File: config.mk
export PLATFORM = asap7
export DESIGN_NAME = keypad_scanner
export DESIGN_NICKNAME = d
export VERILOG_FILES = /design/src/rtl/keypad_scanner_pkg.sv /design/src/rtl/keypad_scanner_scan_tick.sv /design/src/rtl/keypad_scanner.sv
export SDC_FILE = /design/constraint.sdc
export NUM_CORES = 1
export LEC_CHECK = 0
export BUFFER_PORTS_ARGS = -buffer_cell BUFx4_ASAP7_75t_R
export CORE_UTILIZATION = 30
export CORNER = BC
export CTS_CLUSTER_SIZE = 24
export DETAILED_ROUTE_END_ITERATION = 12
export PLACE_DENSITY = 0.57
export SYNTH_ARGS = -nofsm -noshare
export SYNTH_HDL_FRONTEND = slang
export SYNTH_SLANG_ARGS = --single-unit
File: constraint.sdc
# times in ps, capacitances in fF
create_clock -name CLOCK_50 -period 745 [get_ports CLOCK_50]
set_clock_uncertainty 5 [all_clocks]
set_input_delay 223.5 -clock CLOCK_50 [delete_from_list [all_inputs] [get_ports CLOCK_50]]
set_output_delay 223.5 -clock CLOCK_50 [all_outputs]
set_load 2 [all_outputs]
File: src/rtl/keypad_scanner_pkg.sv
// rtl/keypad_scanner_pkg.sv - shared types and constants for the keypad scanner
package keypad_scanner_pkg;

    localparam int NCOLS = 4;
    localparam int NROWS = 4;

    typedef enum logic [1:0] {
        IDLE    = 2'd0,
        CONFIRM = 2'd1,
        HELD    = 2'd2
    } state_t;

    typedef enum logic [1:0] {
        SCAN_NONE  = 2'd0,
        SCAN_KEY   = 2'd1,
        SCAN_MULTI = 2'd2
    } scan_class_t;

endpackage

File: src/rtl/keypad_scanner_scan_tick.sv
// rtl/keypad_scanner_scan_tick.sv - divider producing a one-cycle column-step enable
module scan_tick #(
    parameter int CLK_HZ  = 50000000,
    parameter int SCAN_HZ = 1000
) (
    input  logic CLOCK_50,
    input  logic RESET_N,
    output logic tick
);

    localparam int DIV = CLK_HZ / SCAN_HZ;
    localparam int TW  = $clog2(DIV);

    logic [TW-1:0] count;

    assign tick = (count == TW'(DIV - 1));

    // Free-running counter that wraps to zero right after its terminal count
    always_ff @(posedge CLOCK_50 or negedge RESET_N) begin
        if (!RESET_N)
            count <= '0;
        else if (tick)
            count <= '0;
        else
            count <= count + TW'(1);
    end

endmodule

File: src/rtl/keypad_scanner.sv
// rtl/keypad_scanner.sv - 4x4 matrix keypad scanner with debounce and hex entry register
module keypad_scanner
    import keypad_scanner_pkg::*;
#(
    parameter int CLK_HZ         = 50000000,
    parameter int SCAN_HZ        = 1000,
    parameter int DEBOUNCE_SCANS = 4
) (
    input  logic        CLOCK_50,
    input  logic        RESET_N,
    input  logic [3:0]  rows,
    output logic [3:0]  cols,
    output logic [3:0]  key_code,
    output logic        key_valid,
    output logic [15:0] value
);

    localparam int            CW = $clog2(DEBOUNCE_SCANS + 1);
    localparam logic [CW-1:0] DB = CW'(DEBOUNCE_SCANS);

    logic          tick;
    logic [3:0]    rows_meta;
    logic [3:0]    rows_sync;
    logic [1:0]    col_idx;
    logic [15:0]   snapshot;
    logic [15:0]   snap_next;
    logic [4:0]    ones;
    logic [3:0]    scan_code;
    scan_class_t   scan_class;
    state_t        state;
    logic [3:0]    cand;
    logic [CW-1:0] cnt;
    logic          scan_end;

    scan_tick #(
        .CLK_HZ  (CLK_HZ),
        .SCAN_HZ (SCAN_HZ)
    ) u_scan_tick (
        .CLOCK_50 (CLOCK_50),
        .RESET_N  (RESET_N),
        .tick     (tick)
    );

    // Drive exactly one column low, selected by the current column index
    assign cols     = ~(4'b0001 << col_idx);
    assign scan_end = tick && (col_idx == 2'd3);

    // Two-flop synchronizer; idle keypad lines are pulled high
    always_ff @(posedge CLOCK_50 or negedge RESET_N) begin
        if (!RESET_N) begin
            rows_meta <= 4'hF;
            rows_sync <= 4'hF;
        end else begin
            rows_meta <= rows;
            rows_sync <= rows_meta;
        end
    end

    // Snapshot as it will look after this tick, so scan end classifies column 3 too
    always_comb begin
        snap_next = snapshot;
        for (int r = 0; r < NROWS; r++)
            snap_next[{2'(r), col_idx}] = ~rows_sync[r];
    end

    // Classify the completed scan by number of closed contacts
    always_comb begin
        ones      = '0;
        scan_code = '0;
        for (int i = 0; i < NROWS * NCOLS; i++) begin
            if (snap_next[i]) begin
                ones      = ones + 5'd1;
                scan_code = 4'(i);
            end
        end
        if (ones == 5'd0)
            scan_class = SCAN_NONE;
        else if (ones == 5'd1)
            scan_class = SCAN_KEY;
        else
            scan_class = SCAN_MULTI;
    end

    // Column stepping and snapshot capture on every tick
    always_ff @(posedge CLOCK_50 or negedge RESET_N) begin
        if (!RESET_N) begin
            col_idx  <= '0;
            snapshot <= '0;
        end else if (tick) begin
            snapshot <= snap_next;
            col_idx  <= col_idx + 2'd1;
        end
    end

    // Debounce FSM evaluated once per full scan, with registered key outputs
    always_ff @(posedge CLOCK_50 or negedge RESET_N) begin
        if (!RESET_N) begin
            state     <= IDLE;
            cand      <= '0;
            cnt       <= '0;
            key_code  <= '0;
            key_valid <= 1'b0;
            value     <= '0;
        end else begin
            key_valid <= 1'b0;
            if (scan_end) begin
                case (state)
                    IDLE: begin
                        if (scan_class == SCAN_KEY) begin
                            cand <= scan_code;
                            if (DEBOUNCE_SCANS == 1) begin
                                state     <= HELD;
                                cnt       <= '0;
                                key_code  <= scan_code;
                                key_valid <= 1'b1;
                                value     <= {value[11:0], scan_code};
                            end else begin
                                state <= CONFIRM;
                                cnt   <= CW'(1);
                            end
                        end
                    end
                    CONFIRM: begin
                        if (scan_class == SCAN_KEY && scan_code == cand) begin
                            if (cnt + CW'(1) == DB) begin
                                state     <= HELD;
                                cnt       <= '0;
                                key_code  <= cand;
                                key_valid <= 1'b1;
                                value     <= {value[11:0], cand};
                            end else begin
                                cnt <= cnt + CW'(1);
                            end
                        end else begin
                            state <= IDLE;
                            cnt   <= '0;
                        end
                    end
                    HELD: begin
                        if (scan_class == SCAN_NONE) begin
                            if (cnt + CW'(1) == DB) begin
                                state <= IDLE;
                                cnt   <= '0;
                            end else begin
                                cnt <= cnt + CW'(1);
                            end
                        end else begin
                            cnt <= '0;
                        end
                    end
                    default: begin
                        state <= IDLE;
                        cnt   <= '0;
                    end
                endcase
            end
        end
    end

endmodule

File: asap7_excerpts/config.mk
# From asap7/config.mk (excerpt)
# The design's config.mk overrides what is set with ?=.
export DONT_USE_CELLS          = *x1p*_ASAP7* *xp*_ASAP7*
export DONT_USE_CELLS          += SDF* ICG*
export IO_PLACER_H             ?= M4
export IO_PLACER_V             ?= M5
export PLACE_DENSITY ?= 0.60
export MIN_ROUTING_LAYER       ?= M2
export MIN_CLK_ROUTING_LAYER   ?= M4
export MAX_ROUTING_LAYER       ?= M7
File: asap7_excerpts/tech.lef
# From asap7/lef/asap7_tech_1x_201209.lef (excerpt)
LAYER M2
  TYPE ROUTING ;
  DIRECTION HORIZONTAL ;
  WIDTH 0.018 ;
  PITCH 0.045 0.036 ;
END M2
LAYER M3
  TYPE ROUTING ;
  DIRECTION VERTICAL ;
  PITCH 0.036 ;
  WIDTH 0.018 ;
END M3
LAYER M4
  TYPE ROUTING ;
  DIRECTION HORIZONTAL ;
  PITCH 0.048 ;
  WIDTH 0.024 ;
END M4
LAYER M5
  TYPE ROUTING ;
  DIRECTION VERTICAL ;
  PITCH 0.048 ;
  WIDTH 0.024 ;
END M5
LAYER M6
  TYPE ROUTING ;
  DIRECTION HORIZONTAL ;
  PITCH 0.064 ;
  WIDTH 0.032 ;
END M6
LAYER M7
  TYPE ROUTING ;
  DIRECTION VERTICAL ;
  PITCH 0.064 ;
  WIDTH 0.032 ;
  TYPE ROUTING ;
  DIRECTION VERTICAL ;
END M7
# From asap7/lef/asap7sc7p5t_28_R_1x_220121a.lef (excerpt)
SITE asap7sc7p5t
  CLASS CORE ;
  SIZE 0.054 BY 0.270 ;
END asap7sc7p5t
File: asap7_excerpts/setRC.tcl
# From asap7/setRC.tcl (excerpt)
# Resistance in kohm and capacitance in fF, per um of wire. Final timing uses extracted values instead.
set_layer_rc -layer M2 -resistance 4.62311E-02 -capacitance 1.84542E-01
set_layer_rc -layer M3 -resistance 3.63251E-02 -capacitance 1.53955E-01
set_layer_rc -layer M4 -resistance 2.03083E-02 -capacitance 1.89434E-01
set_layer_rc -layer M5 -resistance 1.93005E-02 -capacitance 1.71593E-01
set_layer_rc -layer M6 -resistance 1.18619E-02 -capacitance 1.76146E-01
set_layer_rc -layer M7 -resistance 1.25311E-02 -capacitance 1.47030E-01
set_wire_rc -signal -resistance 3.23151E-02 -capacitance 1.73323E-01
set_wire_rc -clock -resistance 5.13971E-02 -capacitance 1.44549E-01
File: asap7_excerpts/cells.lib
/* An excerpt, not the whole library; the values are those that the flow read. Cells: for some kinds
   of gate, the type with the most instances after synthesis of the first run. Some cells of the
   worst setup path after synthesis of the first run are included. Delay tables are given for some
   arcs of that path. All files have the units and conditions of the first. Other cells, attributes
   and tables are omitted. */
/* asap7/lib/NLDM/asap7sc7p5t_AO_RVT_FF_nldm_211120.lib.gz */
library (asap7sc7p5t_AO_RVT_FF_nldm_211120) {
  delay_model : table_lookup;
  capacitive_load_unit (1,ff);
  leakage_power_unit : "1pW";
  time_unit : "1ps";
  voltage_unit : "1V";
  nom_temperature : 0;
  nom_voltage : 0.77;
  operating_conditions (PVT_0P77V_0C) {
    process : 1;
    temperature : 0;
    voltage : 0.77;
  }
  cell (AO21x1_ASAP7_75t_R) {
    area : 0.08748;
    leakage_power () {
      value : 82.0151;
    }
    pin (Y) {
      direction : output;
      function : "(A1 * A2) + (B)";
      max_capacitance : 46.08;
    }
    pin (A1) {
      direction : input;
      capacitance : 0.620008;
    }
    pin (A2) {
      direction : input;
      capacitance : 0.634173;
    }
    pin (B) {
      direction : input;
      capacitance : 0.634463;
    }
  }
}
/* asap7/lib/NLDM/asap7sc7p5t_INVBUF_RVT_FF_nldm_220122.lib.gz */
library (asap7sc7p5t_INVBUF_RVT_FF_nldm_211120) {
  lu_table_template (delay_template_7x7_x1) {
    variable_1 : input_net_transition;
    variable_2 : total_output_net_capacitance;
  }
  cell (BUFx6f_ASAP7_75t_R) {
    area : 0.1458;
    pin (Y) {
      direction : output;
      function : "A";
      max_capacitance : 184.32;
      timing () {
        related_pin : "A";
        timing_sense : positive_unate;
        timing_type : combinational;
        cell_rise (delay_template_7x7_x1) {
          index_1 ("5, 10, 20, 40, 80, 160, 320");
          index_2 ("2.88, 5.76, 11.52, 23.04, 46.08, 92.16, 184.32");
          values ( \
            "11.1796, 12.8783, 15.8158, 21.211, 31.6714, 52.4367, 93.878", \
            "12.7552, 14.4453, 17.3573, 22.7503, 33.1754, 54.0266, 95.4381", \
            "15.2904, 17.0001, 19.9247, 25.3504, 35.7968, 56.5456, 97.9057", \
            "18.7636, 20.5212, 23.5191, 28.9429, 39.4394, 60.216, 101.649", \
            "23.2679, 25.1298, 28.2278, 33.6601, 44.03, 64.9119, 106.453", \
            "28.7549, 30.8306, 34.1025, 39.6278, 50.11, 70.8639, 112.367", \
            "34.8474, 37.2272, 40.9109, 46.8083, 57.3144, 77.7961, 119.399" \
          );
        }
      }
    }
    pin (A) {
      direction : input;
      capacitance : 1.33316;
    }
  }
  cell (INVx1_ASAP7_75t_R) {
    area : 0.04374;
    leakage_power () {
      value : 32.6162;
    }
    pin (Y) {
      direction : output;
      function : "!A";
      max_capacitance : 46.08;
      timing () {
        related_pin : "A";
        timing_sense : negative_unate;
        timing_type : combinational;
        cell_rise (delay_template_7x7_x1) {
          index_1 ("5, 10, 20, 40, 80, 160, 320");
          index_2 ("0.72, 1.44, 2.88, 5.76, 11.52, 23.04, 46.08");
          values ( \
            "5.14806, 7.10554, 10.9386, 18.4988, 33.611, 63.8098, 124.057", \
            "6.61307, 8.77241, 12.5882, 20.1878, 35.2695, 65.3812, 125.717", \
            "8.68634, 11.5546, 16.0743, 23.6779, 38.7117, 68.7532, 129.057", \
            "11.5826, 15.3862, 21.4407, 30.6086, 45.8807, 76.0423, 136.01", \
            "15.5679, 20.7902, 28.861, 41.2033, 59.6935, 89.9615, 149.886", \
            "21.3729, 28.3053, 39.0587, 55.8996, 80.5968, 117.616, 178.899", \
            "30.1036, 39.2435, 53.6985, 75.924, 109.691, 159.007, 233.942" \
          );
        }
      }
    }
    pin (A) {
      direction : input;
      capacitance : 0.683716;
    }
  }
}
/* asap7/lib/NLDM/asap7sc7p5t_OA_RVT_FF_nldm_211120.lib.gz */
library (asap7sc7p5t_OA_RVT_FF_nldm_211120) {
  cell (OA21x2_ASAP7_75t_R) {
    area : 0.10206;
    leakage_power () {
      value : 118.393;
    }
    pin (Y) {
      direction : output;
      function : "(A1 * B) + (A2 * B)";
      max_capacitance : 92.16;
    }
    pin (A1) {
      direction : input;
      capacitance : 0.618357;
    }
    pin (A2) {
      direction : input;
      capacitance : 0.64849;
    }
    pin (B) {
      direction : input;
      capacitance : 0.636321;
    }
  }
}
/* asap7/lib/NLDM/asap7sc7p5t_SIMPLE_RVT_FF_nldm_211120.lib.gz */
library (asap7sc7p5t_SIMPLE_RVT_FF_nldm_250407) {
  lu_table_template (delay_template_7x7) {
    variable_1 : input_net_transition;
    variable_2 : total_output_net_capacitance;
  }
  cell (OR3x1_ASAP7_75t_R) {
    area : 0.08748;
    cell_leakage_power : 72.8067;
    leakage_power () {
      value : 72.8067;
    }
    pin (Y) {
      direction : output;
      function : "(A) + (B) + (C)";
      max_capacitance : 46.08;
    }
    pin (A) {
      direction : input;
      capacitance : 0.653695;
    }
    pin (B) {
      direction : input;
      capacitance : 0.613187;
    }
    pin (C) {
      direction : input;
      capacitance : 0.646268;
    }
  }
  cell (OR3x2_ASAP7_75t_R) {
    area : 0.10206;
    pin (Y) {
      direction : output;
      function : "(A) + (B) + (C)";
      max_capacitance : 92.16;
      timing () {
        related_pin : "C";
        timing_sense : positive_unate;
        timing_type : combinational;
        cell_fall (delay_template_7x7) {
          index_1 ("5, 10, 20, 40, 80, 160, 320");
          index_2 ("1.44, 2.88, 5.76, 11.52, 23.04, 46.08, 92.16");
          values ( \
            "24.4282, 27.352, 32.0677, 39.999, 54.1627, 81.231, 134.858", \
            "25.3237, 28.2422, 32.9567, 40.8896, 55.0685, 82.1443, 135.765", \
            "27.023, 29.9376, 34.6591, 42.5824, 56.7753, 83.8553, 137.487", \
            "29.9781, 32.9546, 37.7433, 45.7129, 59.8987, 86.976, 140.602", \
            "34.5943, 37.6557, 42.5685, 50.7063, 65.0995, 92.2696, 145.905", \
            "42.199, 45.4343, 50.6399, 58.895, 73.4605, 100.756, 154.493", \
            "55.0278, 58.5305, 64.044, 72.8799, 87.8003, 115.302, 169.005" \
          );
        }
      }
    }
    pin (A) {
      direction : input;
      capacitance : 0.654571;
    }
    pin (B) {
      direction : input;
      capacitance : 0.613134;
    }
    pin (C) {
      direction : input;
      capacitance : 0.643408;
    }
  }
}
/* asap7/lib/NLDM/asap7sc7p5t_SEQ_RVT_FF_nldm_220123.lib */
library (asap7sc7p5t_SEQ_RVT_FF_nldm_220123) {
  cell (DFFASRHQNx1_ASAP7_75t_R) {
    area : 0.37908;
    leakage_power () {
      value : 190.671;
    }
    pin (QN) {
      direction : output;
      function : "IQN";
      max_capacitance : 46.08;
    }
    pin (CLK) {
      direction : input;
      capacitance : 0.503152;
    }
    pin (D) {
      direction : input;
      capacitance : 0.623429;
    }
    pin (RESETN) {
      direction : input;
      capacitance : 0.802909;
    }
    pin (SETN) {
      direction : input;
      capacitance : 1.16446;
    }
    ff (IQN,IQNN) {
      clear : "!SETN";
      clocked_on : "CLK";
      next_state : "!D";
      preset : "!RESETN";
    }
  }
}
**Word level (Yosys, flattened, before mapping)**

Index checks and enable logic that the tools add are counted.

- Register bits: 72
- Bits in latches: 0
- Memory bits (writable): 0
- Bits in read-only memories: 0
- Input port bits: 6
- Output and inout bits: 25
- Word-level logic and storage cells: 129
- Memories: 0

- $add $sub $neg: 18
- Multipliers: 0
- Div/mod/pow operators: 0
- Magnitude comparators: 8
- Equality and inequality tests: 12
- Shifts and indexed selects: 1
- Mux-type cells: 61
- Bitwise logic cells: 5
- Reduce and logical (&&, ||, !) cells: 13

Operators with widths:

| kind | number |
|---|---|
| $add A5 B1 Y5 const B | 15 |
| $mux W5 | 15 |
| $bwmux W16 | 4 |
| $mux W4 | 14 |
| $add A16 B1 Y16 const B | 1 |
| $eq A16 B16 Y1 const B | 1 |
| $mux W16 | 1 |
| $mux W2 | 7 |
| $mux W3 | 4 |
| $lt A4 B5 Y1 const B | 2 |
| $mux W1 | 10 |
| $pmux W3 S3 | 1 |
| $demux W1 S2 | 4 |
| $ge A4 B1 Y1 const B | 2 |
| $logic_and A1 B1 Y1 | 6 |
| $ne A2 B2 Y1 const B | 3 |
| $pmux W2 S3 | 1 |
| $eq A5 B1 Y1 const B | 1 |
| $logic_not A5 Y1 | 1 |
| $lt A2 B5 Y1 const B | 1 |
| $lt A3 B5 Y1 const B | 1 |
| $reduce_and A5 Y1 | 1 |
| $eq A2 B1 Y1 const B | 2 |
| $eq A2 B2 Y1 const B | 2 |
| 14 further kinds | 18 |

**Longest topological paths before layout**

Gate-level depths: netlist of the first run.

- Depth in word-level cells: 47
- Gate-level depth with buffers: 22
- Gate-level depth less buffers: 20

**Cells and area by module**

A second synthesis of the first run with hierarchy kept.

- Cells, all modules: 439
- Area, all modules: 61.761 um^2

By module, submodules not included:

| module | instances | cells an instance | area each (um^2) | seq. area each (um^2) |
|---|---|---|---|---|
| keypad_scanner | 1 | 372 | 50.709 | 19.712 |
| scan_tick | 1 | 67 | 11.052 | 6.065 |

**Worst setup path after synthesis of the first run**

Ideal clock, no wire load.

- Path type: reg-to-reg
- Start point: register col_idx[0]
- End point: register value[10]
- Arrival time: 710.9 ps
- Data required time: 725.3 ps
- Setup slack: 14.4 ps
- Stages on the path, launching flop included: 22
- Buffers on the path: 3
- Period minus slack after synthesis: 730.6 ps
- Cell sequence: DFFASRHQNx1 -> BUFx6f -> BUFx2 -> OA21x2 -> XNOR2x2 -> AND2x2 -> AO21x1 -> FAx1 -> FAx1 -> FAx1 -> INVx1 -> FAx1 -> INVx1 -> FAx1 -> INVx1 -> FAx1 -> XNOR2x2 -> OR3x2 -> OR4x2 -> NOR2x2 -> BUFx12f -> OA21x2

- Word-level cells in the longest chain between the ends: 45

Ends and longest elaborated chain:

| what | line | RTL |
|---|---|---|
| start, declared | keypad_scanner.sv:24 | `logic [1:0] col_idx;` |
| start signal, assigned | keypad_scanner.sv:91 | `col_idx <= col_idx + 2'd1;` |
| $lt A2 B5 Y1 (implied by the code) or $ge A2 B1 Y1 (tied branches) | keypad_scanner.sv:63 | `snap_next[{2'(r), col_idx}] = ~rows_sync[r];` |
| $logic_and A1 B1 Y1 (implied by the code) | keypad_scanner.sv:63 |  |
| $mux W1 (implied by the code) | keypad_scanner.sv:63 |  |
| $demux W1 S2 | keypad_scanner.sv:63 |  |
| $bwmux W16 (4 in a row) | keypad_scanner.sv:63 |  |
| $mux W1 | keypad_scanner.sv:71 | `if (snap_next[i]) begin` |
| $add A5 B1 Y5 | keypad_scanner.sv:72 | `ones = ones + 5'd1;` |
| $mux W5 | keypad_scanner.sv:71 |  |
| [... 26 more ...] | -- |  |
| $add A5 B1 Y5 | keypad_scanner.sv:72 |  |
| $mux W5 | keypad_scanner.sv:71 |  |
| $eq A5 B1 Y1 | keypad_scanner.sv:78 | `else if (ones == 5'd1)` |
| $mux W2 | keypad_scanner.sv:78 |  |
| $mux W2 | keypad_scanner.sv:76 | `if (ones == 5'd0)` |
| $eq A2 B1 Y1 | keypad_scanner.sv:124 | `if (scan_class == SCAN_KEY && scan_code == cand) begin` |
| $logic_and A1 B1 Y1 | keypad_scanner.sv:124 |  |
| $reduce_and A4 Y1 (no source line) * | -- |  |
| end signal, assigned | keypad_scanner.sv:116 | `value <= {value[11:0], scan_code};` |
| end signal, assigned | keypad_scanner.sv:130 | `value <= {value[11:0], cand};` |
| end, declared | keypad_scanner.sv:15 | `output logic [15:0] value` |

Mark *: on every way between the ends. The rest lies on a longest branch, timed or not.
A chain may end at the register's enable or synchronous reset.

**Worst setup path in the final report of the first run**

Same ends and word-level chain as after synthesis.

**Cells and area after synthesis of the first run, for the excerpt's cell types**

Instances and area:

| library cell | number | area (um^2) |
|---|---|---|
| DFFASRHQNx1 | 68 | 25.777 |
| INVx1 | 55 | 2.406 |
| OA21x2 | 40 | 4.082 |
| OR3x1 | 31 | 2.712 |
| AO21x1 | 29 | 2.537 |
| BUFx6f | 4 | 0.583 |
| OR3x2 | 1 | 0.102 |
| types not in the excerpt (35) | 214 | 24.217 |
| all cells | 442 | 62.417 |

**Worst setup path after synthesis of the first run, arc by arc**

Ideal clock, no wire load.

- Path type: reg-to-reg
- Launch clock arrival: 0.0 ps

Arc by arc:

| library cell | timing arc | edge in and out | input slew (ps) | fanout | output load (fF) | cell delay (ps) | output arrival (ps) |
|---|---|---|---|---|---|---|---|
| DFFASRHQNx1 | CLK -> QN | rise -> rise | 0.0 | 4 | 3.74 | 47.7 | 47.7 |
| BUFx6f | A -> Y | rise -> rise | 32.4 | 10 | 8.68 | 20.7 | 68.4 |
| BUFx2 | A -> Y | rise -> rise | 12.7 | 10 | 7.40 | 23.7 | 92.1 |
| OA21x2 | A2 -> Y | rise -> rise | 24.8 | 1 | 1.01 | 19.5 | 111.6 |
| XNOR2x2 | B -> Y | rise -> fall | 8.1 | 1 | 0.58 | 23.8 | 135.3 |
| AND2x2 | B -> Y | fall -> fall | 6.4 | 1 | 0.63 | 13.2 | 148.5 |
| AO21x1 | B -> Y | fall -> fall | 5.5 | 1 | 1.65 | 17.8 | 166.3 |
| FAx1 | CI -> SN | fall -> rise | 11.8 | 2 | 2.31 | 46.7 | 213.0 |
| FAx1 | CI -> SN | rise -> rise | 51.9 | 3 | 3.38 | 70.8 | 283.7 |
| FAx1 | CI -> SN | rise -> fall | 71.5 | 4 | 3.72 | 83.9 | 367.6 |
| INVx1 | A -> Y | fall -> rise | 66.7 | 1 | 1.65 | 20.1 | 387.7 |
| FAx1 | CI -> CON | rise -> fall | 24.6 | 2 | 1.76 | 21.0 | 408.7 |
| FAx1 | CON -> SN | fall -> rise | 29.1 | 1 | 0.68 | 14.4 | 423.1 |
| INVx1 | A -> Y | rise -> fall | 27.0 | 2 | 2.29 | 13.9 | 437.0 |
| FAx1 | CI -> SN | fall -> fall | 17.3 | 4 | 3.11 | 60.0 | 496.9 |
| INVx1 | A -> Y | fall -> rise | 49.9 | 1 | 1.65 | 17.7 | 514.6 |
| FAx1 | CI -> SN | rise -> rise | 21.6 | 2 | 1.73 | 42.4 | 557.0 |
| XNOR2x2 | A -> Y | rise -> fall | 42.5 | 1 | 0.64 | 30.3 | 587.3 |
| OR3x2 | C -> Y | fall -> fall | 7.3 | 5 | 3.36 | 28.5 | 615.9 |
| OR4x2 | C -> Y | fall -> fall | 15.1 | 8 | 7.12 | 43.5 | 659.3 |
| NOR2x2 | A -> Y | fall -> rise | 26.6 | 8 | 7.14 | 19.2 | 678.5 |
| BUFx12f | A -> Y | rise -> rise | 26.5 | 10 | 7.78 | 17.6 | 696.1 |
| OA21x2 | A2 -> Y | rise -> rise | 8.7 | 1 | 0.62 | 14.8 | 710.9 |

- Arrival time: 710.9 ps
- Data required time: 725.3 ps
- Setup slack: 14.4 ps

==> results of run 1 <==
-- cell families (layout without fill, tap and decap cells) --
group,Yosys count,in the layout
simple gates,135,135
compound gates,117,117
buf+inv,82,114
flops,68,68
xor+xnor,30,30
fa+ha+maj,9,9
other cells,1,68
-- sequential cells by signal, indices dropped and copies added, names as in the netlist --
register	flops
state	2
u_scan_tick.count	16
col_idx	2
value	13
cnt	3
rows_sync	4
snapshot	16
key_valid	1
cand	4
key_code	3
rows_meta	4
-- critical path, stage by stage (launching register included) --
cell         delay (ps)
DFFASRHQNx1          59
NAND2x1              22
OA21x2               19
XNOR2x2              24
AND2x2               13
AO21x1               18
FAx1                 55
FAx1                 49
BUFx3                20
FAx1                 51
INVx1                16
FAx1                 35
INVx1                16
FAx1                 33
BUFx3                20
INVx1                 9
FAx1                 42
XNOR2x2              31
OR3x2                29
OR4x2                52
NOR2x2               33
OA21x2               25
-- Yosys cell counts --
cell type / number / share of area [%]
AND2x2: 18 / 2.5
AOI211x1: 1 / 0.28
FAx1: 7 / 2.3
NOR3x1: 2 / 0.51
AO32x1: 1 / 0.19
OAI21x1: 17 / 3.2
NOR2x2: 1 / 0.23
OR2x2: 11 / 1.5
AND5x1: 1 / 0.19
AO221x1: 2 / 0.47
AOI21x1: 12 / 2.2
NAND2x2: 1 / 0.23
AND4x1: 4 / 0.65
XOR2x2: 11 / 2.8
OR3x1: 31 / 4.3
BUFx12f: 1 / 0.42
OA31x2: 2 / 0.70
OR4x2: 1 / 0.19
NAND2x1: 21 / 2.9
DFFASRHQNx1: 68 / 41
OR3x2: 1 / 0.16
INVx1: 55 / 3.9
NAND3x1: 1 / 0.26
OR5x1: 1 / 0.19
MAJx2: 2 / 0.42
OR4x1: 10 / 1.6
AO22x1: 2 / 0.42
BUFx3: 2 / 0.28
INVx2: 3 / 0.28
OA21x2: 40 / 6.5
XNOR2x2: 19 / 4.9
BUFx6f: 4 / 0.93
BUFx2: 17 / 2.0
NOR2x1: 22 / 3.1
OA22x2: 1 / 0.23
OAI22x1: 1 / 0.23
AO21x1: 29 / 4.1
AO211x2: 1 / 0.37
AOI22x1: 2 / 0.47
TIEHIx1: 1 / 0.070
OA211x2: 6 / 1.1
AND3x1: 9 / 1.3
-- per-stage QoR --
stage | cell area [um2] | power [W] | hold slack [ps] | instances | TNS, ps
2_1_floorplan | 65.3 | 0.000107 | 25.8 | 509 | 0
3_3_place_gp | 69.9 | 0.000111 | 26.0 | 629 | -164
3_5_place_dp | 69.9 | 0.000112 | 26.3 | 629 | -368
4_1_cts | 71.6 | 0.000200 | 26.6 | 646 | 0
5_1_grt | 71.7 | 0.000206 | 27.1 | 647 | 0
6_report | 71.7 | 0.000198 | 26.1 | 647 | 0
-- where the power goes --
group / switching [W] / internal (W) / leakage, nW / total [W]
logic: 0.0000167 / 0.0000128 / 31.7 / 0.0000296
clock network: 0.0000468 / 0.0000396 / 1.02 / 0.0000864
registers: 0.000000861 / 0.0000807 / 7.01 / 0.0000816
-- layer usage --
layer / vias up / wire length [um]
M6: 0 / 0
M3: 172 / 551
M5: 0 / 15
M1: 1575 / -
M2: 2291 / 457
M4: 12 / 98
M7: - / 0
-- area by class of cell --
class | count | area [um2]
multi-input cells | 291 | 31.8
tie cells | 68 | 2.97
clock inverters | 2 | 0.146
clock buffers | 12 | 1.24
well taps | 106 | 3.09
flip-flops and latches | 68 | 25.8
fillers | 960 | 134
inverters | 58 | 2.58
repair buffers | 42 | 4.11
-- worst max path at each step --
stage          depth (start not counted)  slack [ps]   endpoint
5_1_grt                               21          13  value[10]
3_3_place_gp                          19         -13  value[14]
6_report                              21          46  value[10]
2_1_floorplan                         21          14  value[10]
3_5_place_dp                          19         -27  value[14]
4_1_cts                               20          20  value[10]
-- what timing repair did --
item                                    4_1_cts  5_1_grt
setup buffers                                 3        1
endpoints found under the setup margin       18       13
gates cloned                                  0        0
pin swaps                                     2        1
==> metrics.csv, run 1 <==
metric,value,unit
status,"finished, final reports clean",
P_leak,39.8,nW
hpwl dp,813,um
I/O pin cnt,31,
DRT Pass-1 Iters,2,
reg2reg end,value[10],
"Gates resized, CTS repair",0,
M2 usage,12.3,%
Starting Density,30.4,%
complex-gate fraction of the synthesized area,20.5,%
largest net degree at the start of global routing,69,
final core utilization,34.9,%
Clock Tree Root,BUFx4,
Reg2Reg Launch Point,col_idx[0],
"CTS clk-pin slew, worst paths",18,ps
clock period minus worst slack,699,ps
final wirelength,1.12,mm
proportion of layout cells with a drive suffix above 1,32.2,%
first-pass GRT wire length,1.86,mm
CP Data Required Time,773,ps
Routed Antenna Nets,0,
Fin. Hold Viols,0,
via count,4050,
grt peak-use layer,M2,
# H-tree levels,3,
Crit Path Class,flip-flop to flip-flop,
"flops & latches, synth",68,
fin nets,551,
Horiz. Die Dim,16.4,um
hold depth,1,
Worst R2R Setup Slack,46,ps
initial drt markers,83,
Setup WS pre-CTS,-27.2,ps
Max Fclk,1430,MHz
P&R area growth vs syn,14.8,%
R2R cell count,21,
Mapped Avg Cell Area,0.141,um2
# setup viols final,0,
drt drc,0,
TritonCTS clock tree,done,
main combinational cell family by area after synthesis,compound AO/OA/AOI/OAI gates,
row cnt,53,
vias in the first global route,3863,
most frequent cells in the layout,"68 x DFFASRHQNx1, 68 x TIEHIx1, 55 x INVx1",
GRT Total Usage,5.37,%
part of the cycle the worst path needs,93.9,%
Clock Sinks,68,
peak supply drop,0.901,mV
P per Cell Area,2760,mW/mm2
CP Max Fanout,17,
"Slew Viols, Final",0,
core area,206,um2
Post-Synthesis Cells,442,
WL per Instance,1.73,um
Die Area,270,um2
worst hold endpoint,rows_sync[0],
HP Start,rows_meta[0],
max_slew headroom,40.2,%
gr ovfl total,0,
Worst setup EP type,flip-flop,
Worst Setup SP,col_idx[0],
RSZ-0062 raised after global routing,no,
routing usage on M4,2.22,%
Avg Vias per Cell,6.26,
post-synthesis instance area,62.4,um2
Yosys Warn Count,1,
GRT M3 Usage,10.6,%
post-route worst setup slack,45.6,ps
area share of and/or/nand/nor cells after synthesis,19.9,%
CTS Hold Buffers Added,0,
Worst Max-Slew Pin Slew,192,ps
Clock Latency Late Sink,47,ps
CP Launch Type,flip-flop,
CTS Buf Count,9,
Port Buffers,30,
critical path arrival,727,ps
HP Class,flip-flop to flip-flop,
GPL Wtd Cong,0.550,
Netlist cell types,42,
post-synthesis adder-cell area fraction,2.71,%
"Seq/Total Area, Yosys",41.3,%
Max-Cap Viols,0,
Die Span Y,16.4,um
post-synthesis xor/xnor area fraction,7.71,%
CTS Buffer Depth,2,
Inserted Diodes,0,
No activity file was read; power rests on OpenSTA's default activity.
==> run 2: changes to the inputs <==
--- a/config.mk
+++ b/config.mk
@@ -6,11 +6,11 @@
 export NUM_CORES = 1
 export LEC_CHECK = 0
 export BUFFER_PORTS_ARGS = -buffer_cell BUFx4_ASAP7_75t_R
-export CORE_UTILIZATION = 30
+export CORE_UTILIZATION = 35
 export CORNER = BC
 export CTS_CLUSTER_SIZE = 24
 export DETAILED_ROUTE_END_ITERATION = 12
-export PLACE_DENSITY = 0.57
+export PLACE_DENSITY = 0.63
 export SYNTH_ARGS = -nofsm -noshare
 export SYNTH_HDL_FRONTEND = slang
 export SYNTH_SLANG_ARGS = --single-unit
==> metrics.csv, run 2 (synthesis results as in run 1) <==
metric,value,unit,change
hpwl dp,801,um,-1.5%
core area,176,um2,-14%
Inserted Diodes,0,,unchanged
RSZ-0062 raised after global routing,no,,
I/O pin cnt,31,,unchanged
final wirelength,1.08,mm,-3.7%
Clock Tree Root,BUFx4,,
clock period minus worst slack,700,ps,+0.129 ps
largest net degree at the start of global routing,69,,unchanged
"CTS clk-pin slew, worst paths",18,ps,about the same
WL per Instance,1.69,um,-2.4%
Pwr Total,0.000203,W,+2.7%
fin nets,549,,-0.36%
initial drt markers,121,,+46%
"Slew Viols, Final",0,,unchanged
final core utilization,40.7,%,+5.8 points
status,"finished, final reports clean",,
"Gates resized, CTS repair",0,,unchanged
CP Data Required Time,774,ps,+2 ps
P&R area growth vs syn,14.5,%,
P per Cell Area,2840,mW/mm2,+3.0%
peak supply drop,0.902,mV,+0.20%
part of the cycle the worst path needs,93.9,%,about the same
P_leak,39.7,nW,about the same
max_slew headroom,43.1,%,+3.0 points
Clock Sinks,68,,unchanged
# setup viols final,0,,unchanged
CP Launch Type,flip-flop,,
CTS Buf Count,9,,unchanged
TritonCTS clock tree,done,,
Max Fclk,1430,MHz,about the same
Crit Path Class,flip-flop to flip-flop,,
Worst setup EP type,flip-flop,,
Horiz. Die Dim,15.4,um,-6.5%
Worst Max-Slew Pin Slew,182,ps,-9.46 ps
HP Class,flip-flop to flip-flop,,
Die Span Y,15.4,um,-6.5%
Clock Latency Late Sink,49,ps,about the same
Avg Vias per Cell,6.40,,+2.3%
Port Buffers,30,,unchanged
via count,4090,,+0.99%
drt drc,0,,unchanged
# H-tree levels,3,,unchanged
critical path arrival,729,ps,+2 ps
CTS Hold Buffers Added,0,,unchanged
CP Max Fanout,19,,+2
most frequent cells in the layout,"68 x DFFASRHQNx1, 68 x TIEHIx1, 55 x INVx1",,
first-pass GRT wire length,1.82,mm,-2.2%
Max-Cap Viols,0,,unchanged
CTS Buffer Depth,2,,unchanged
vias in the first global route,3817,,-1.2%
DRT Pass-1 Iters,3,,+1
Sum Neg Setup Slack,0,ps,unchanged
post-route worst setup slack,45.4,ps,-0.129 ps
gr ovfl total,0,,unchanged
Routed Antenna Nets,0,,unchanged
Starting Density,35.5,%,+5.1 points
Worst R2R Setup Slack,45,ps,about the same
row cnt,49,,-7.5%
Top Registers,"snapshot (16), u_scan_tick.count (16), value (13)",,
GRT Total Usage,6.06,%,+0.69 points
Die Area,236,um2,-13%
Setup WS pre-CTS,-26.4,ps,+0.768 ps
Fin. Hold Viols,0,,unchanged
proportion of layout cells with a drive suffix above 1,32.2,%,unchanged
GPL Wtd Cong,0.554,,+0.67%
==> run 2: final timing paths <==
path	start	end	cells after the start
max in group asynchronous	RESET_N	rows_sync[2]	1
hold / removal	rows_meta[1]	rows_sync[1]	1
hold reg to reg	rows_meta[1]	rows_sync[1]	1
setup / recovery	col_idx[0]	value[10]	22
min in group asynchronous	RESET_N	snapshot[9]	1
setup reg to reg	col_idx[0]	value[10]	22
==> run 2: final cells by class <==
cell class / instances / area [um2]
inverters: 58 / 2.58
clock inverters: 7 / 0.627
clock buffers: 9 / 0.919
fillers: 829 / 104
well taps: 98 / 2.86
flip-flops and latches: 68 / 25.8
repair buffers: 40 / 3.99
tie cells: 68 / 2.97
multi-input cells: 291 / 31.8
==> run 2: metrics by stage <==
| stage | hold slack [ps] | area (um2) | instances |
|---|---|---|---|
| after CTS | 26.5 | 71.4 | 638 |
| final | 26.1 | 71.5 | 639 |
| after floorplan | 25.8 | 65.3 | 509 |
| after global routing | 26.5 | 71.5 | 639 |
| after detailed placement | 26.4 | 69.6 | 619 |
| after global placement | 25.9 | 69.6 | 619 |
==> run 2: where the power goes <==
group	switching [W]	internal (W)
logic	0.0000168	0.0000128
clock network	0.0000566	0.0000352
registers	0.000000827	0.0000805
==> run 2: repair_timing <==
item | in CTS | in global routing
setup buffers | 3 | 1
pin swaps | 2 | 1
endpoints found under the setup margin | 18 | 13
==> run 2: per-layer routing <==
metal  share of wire (%)  global-route usage [%]  routed length [um]
M2                    41                    13.5                 440
M3                    50                    12.2                 540
M4                   8.2                    2.62                  89
M5                   1.0                    1.22                  11
M6                     0                       0                   0
M7                     0                       0                   0
==> run 2: worst max-delay path, stage by stage (launching register included) <==
cell and delay [ps]:
DFFASRHQNx1 55, BUFx6f 24, OA21x2 20, XNOR2x2 24, AND2x2 13, AO21x1 18, FAx1 56, FAx1 49
BUFx3 20, FAx1 51, INVx1 16, FAx1 35, INVx1 16, FAx1 31, BUFx3 20, XNOR2x2 25
OA21x2 13, OA22x2 18, OR4x1 30, OR3x2 30, OR4x2 52, NOR2x2 32, OA21x2 24
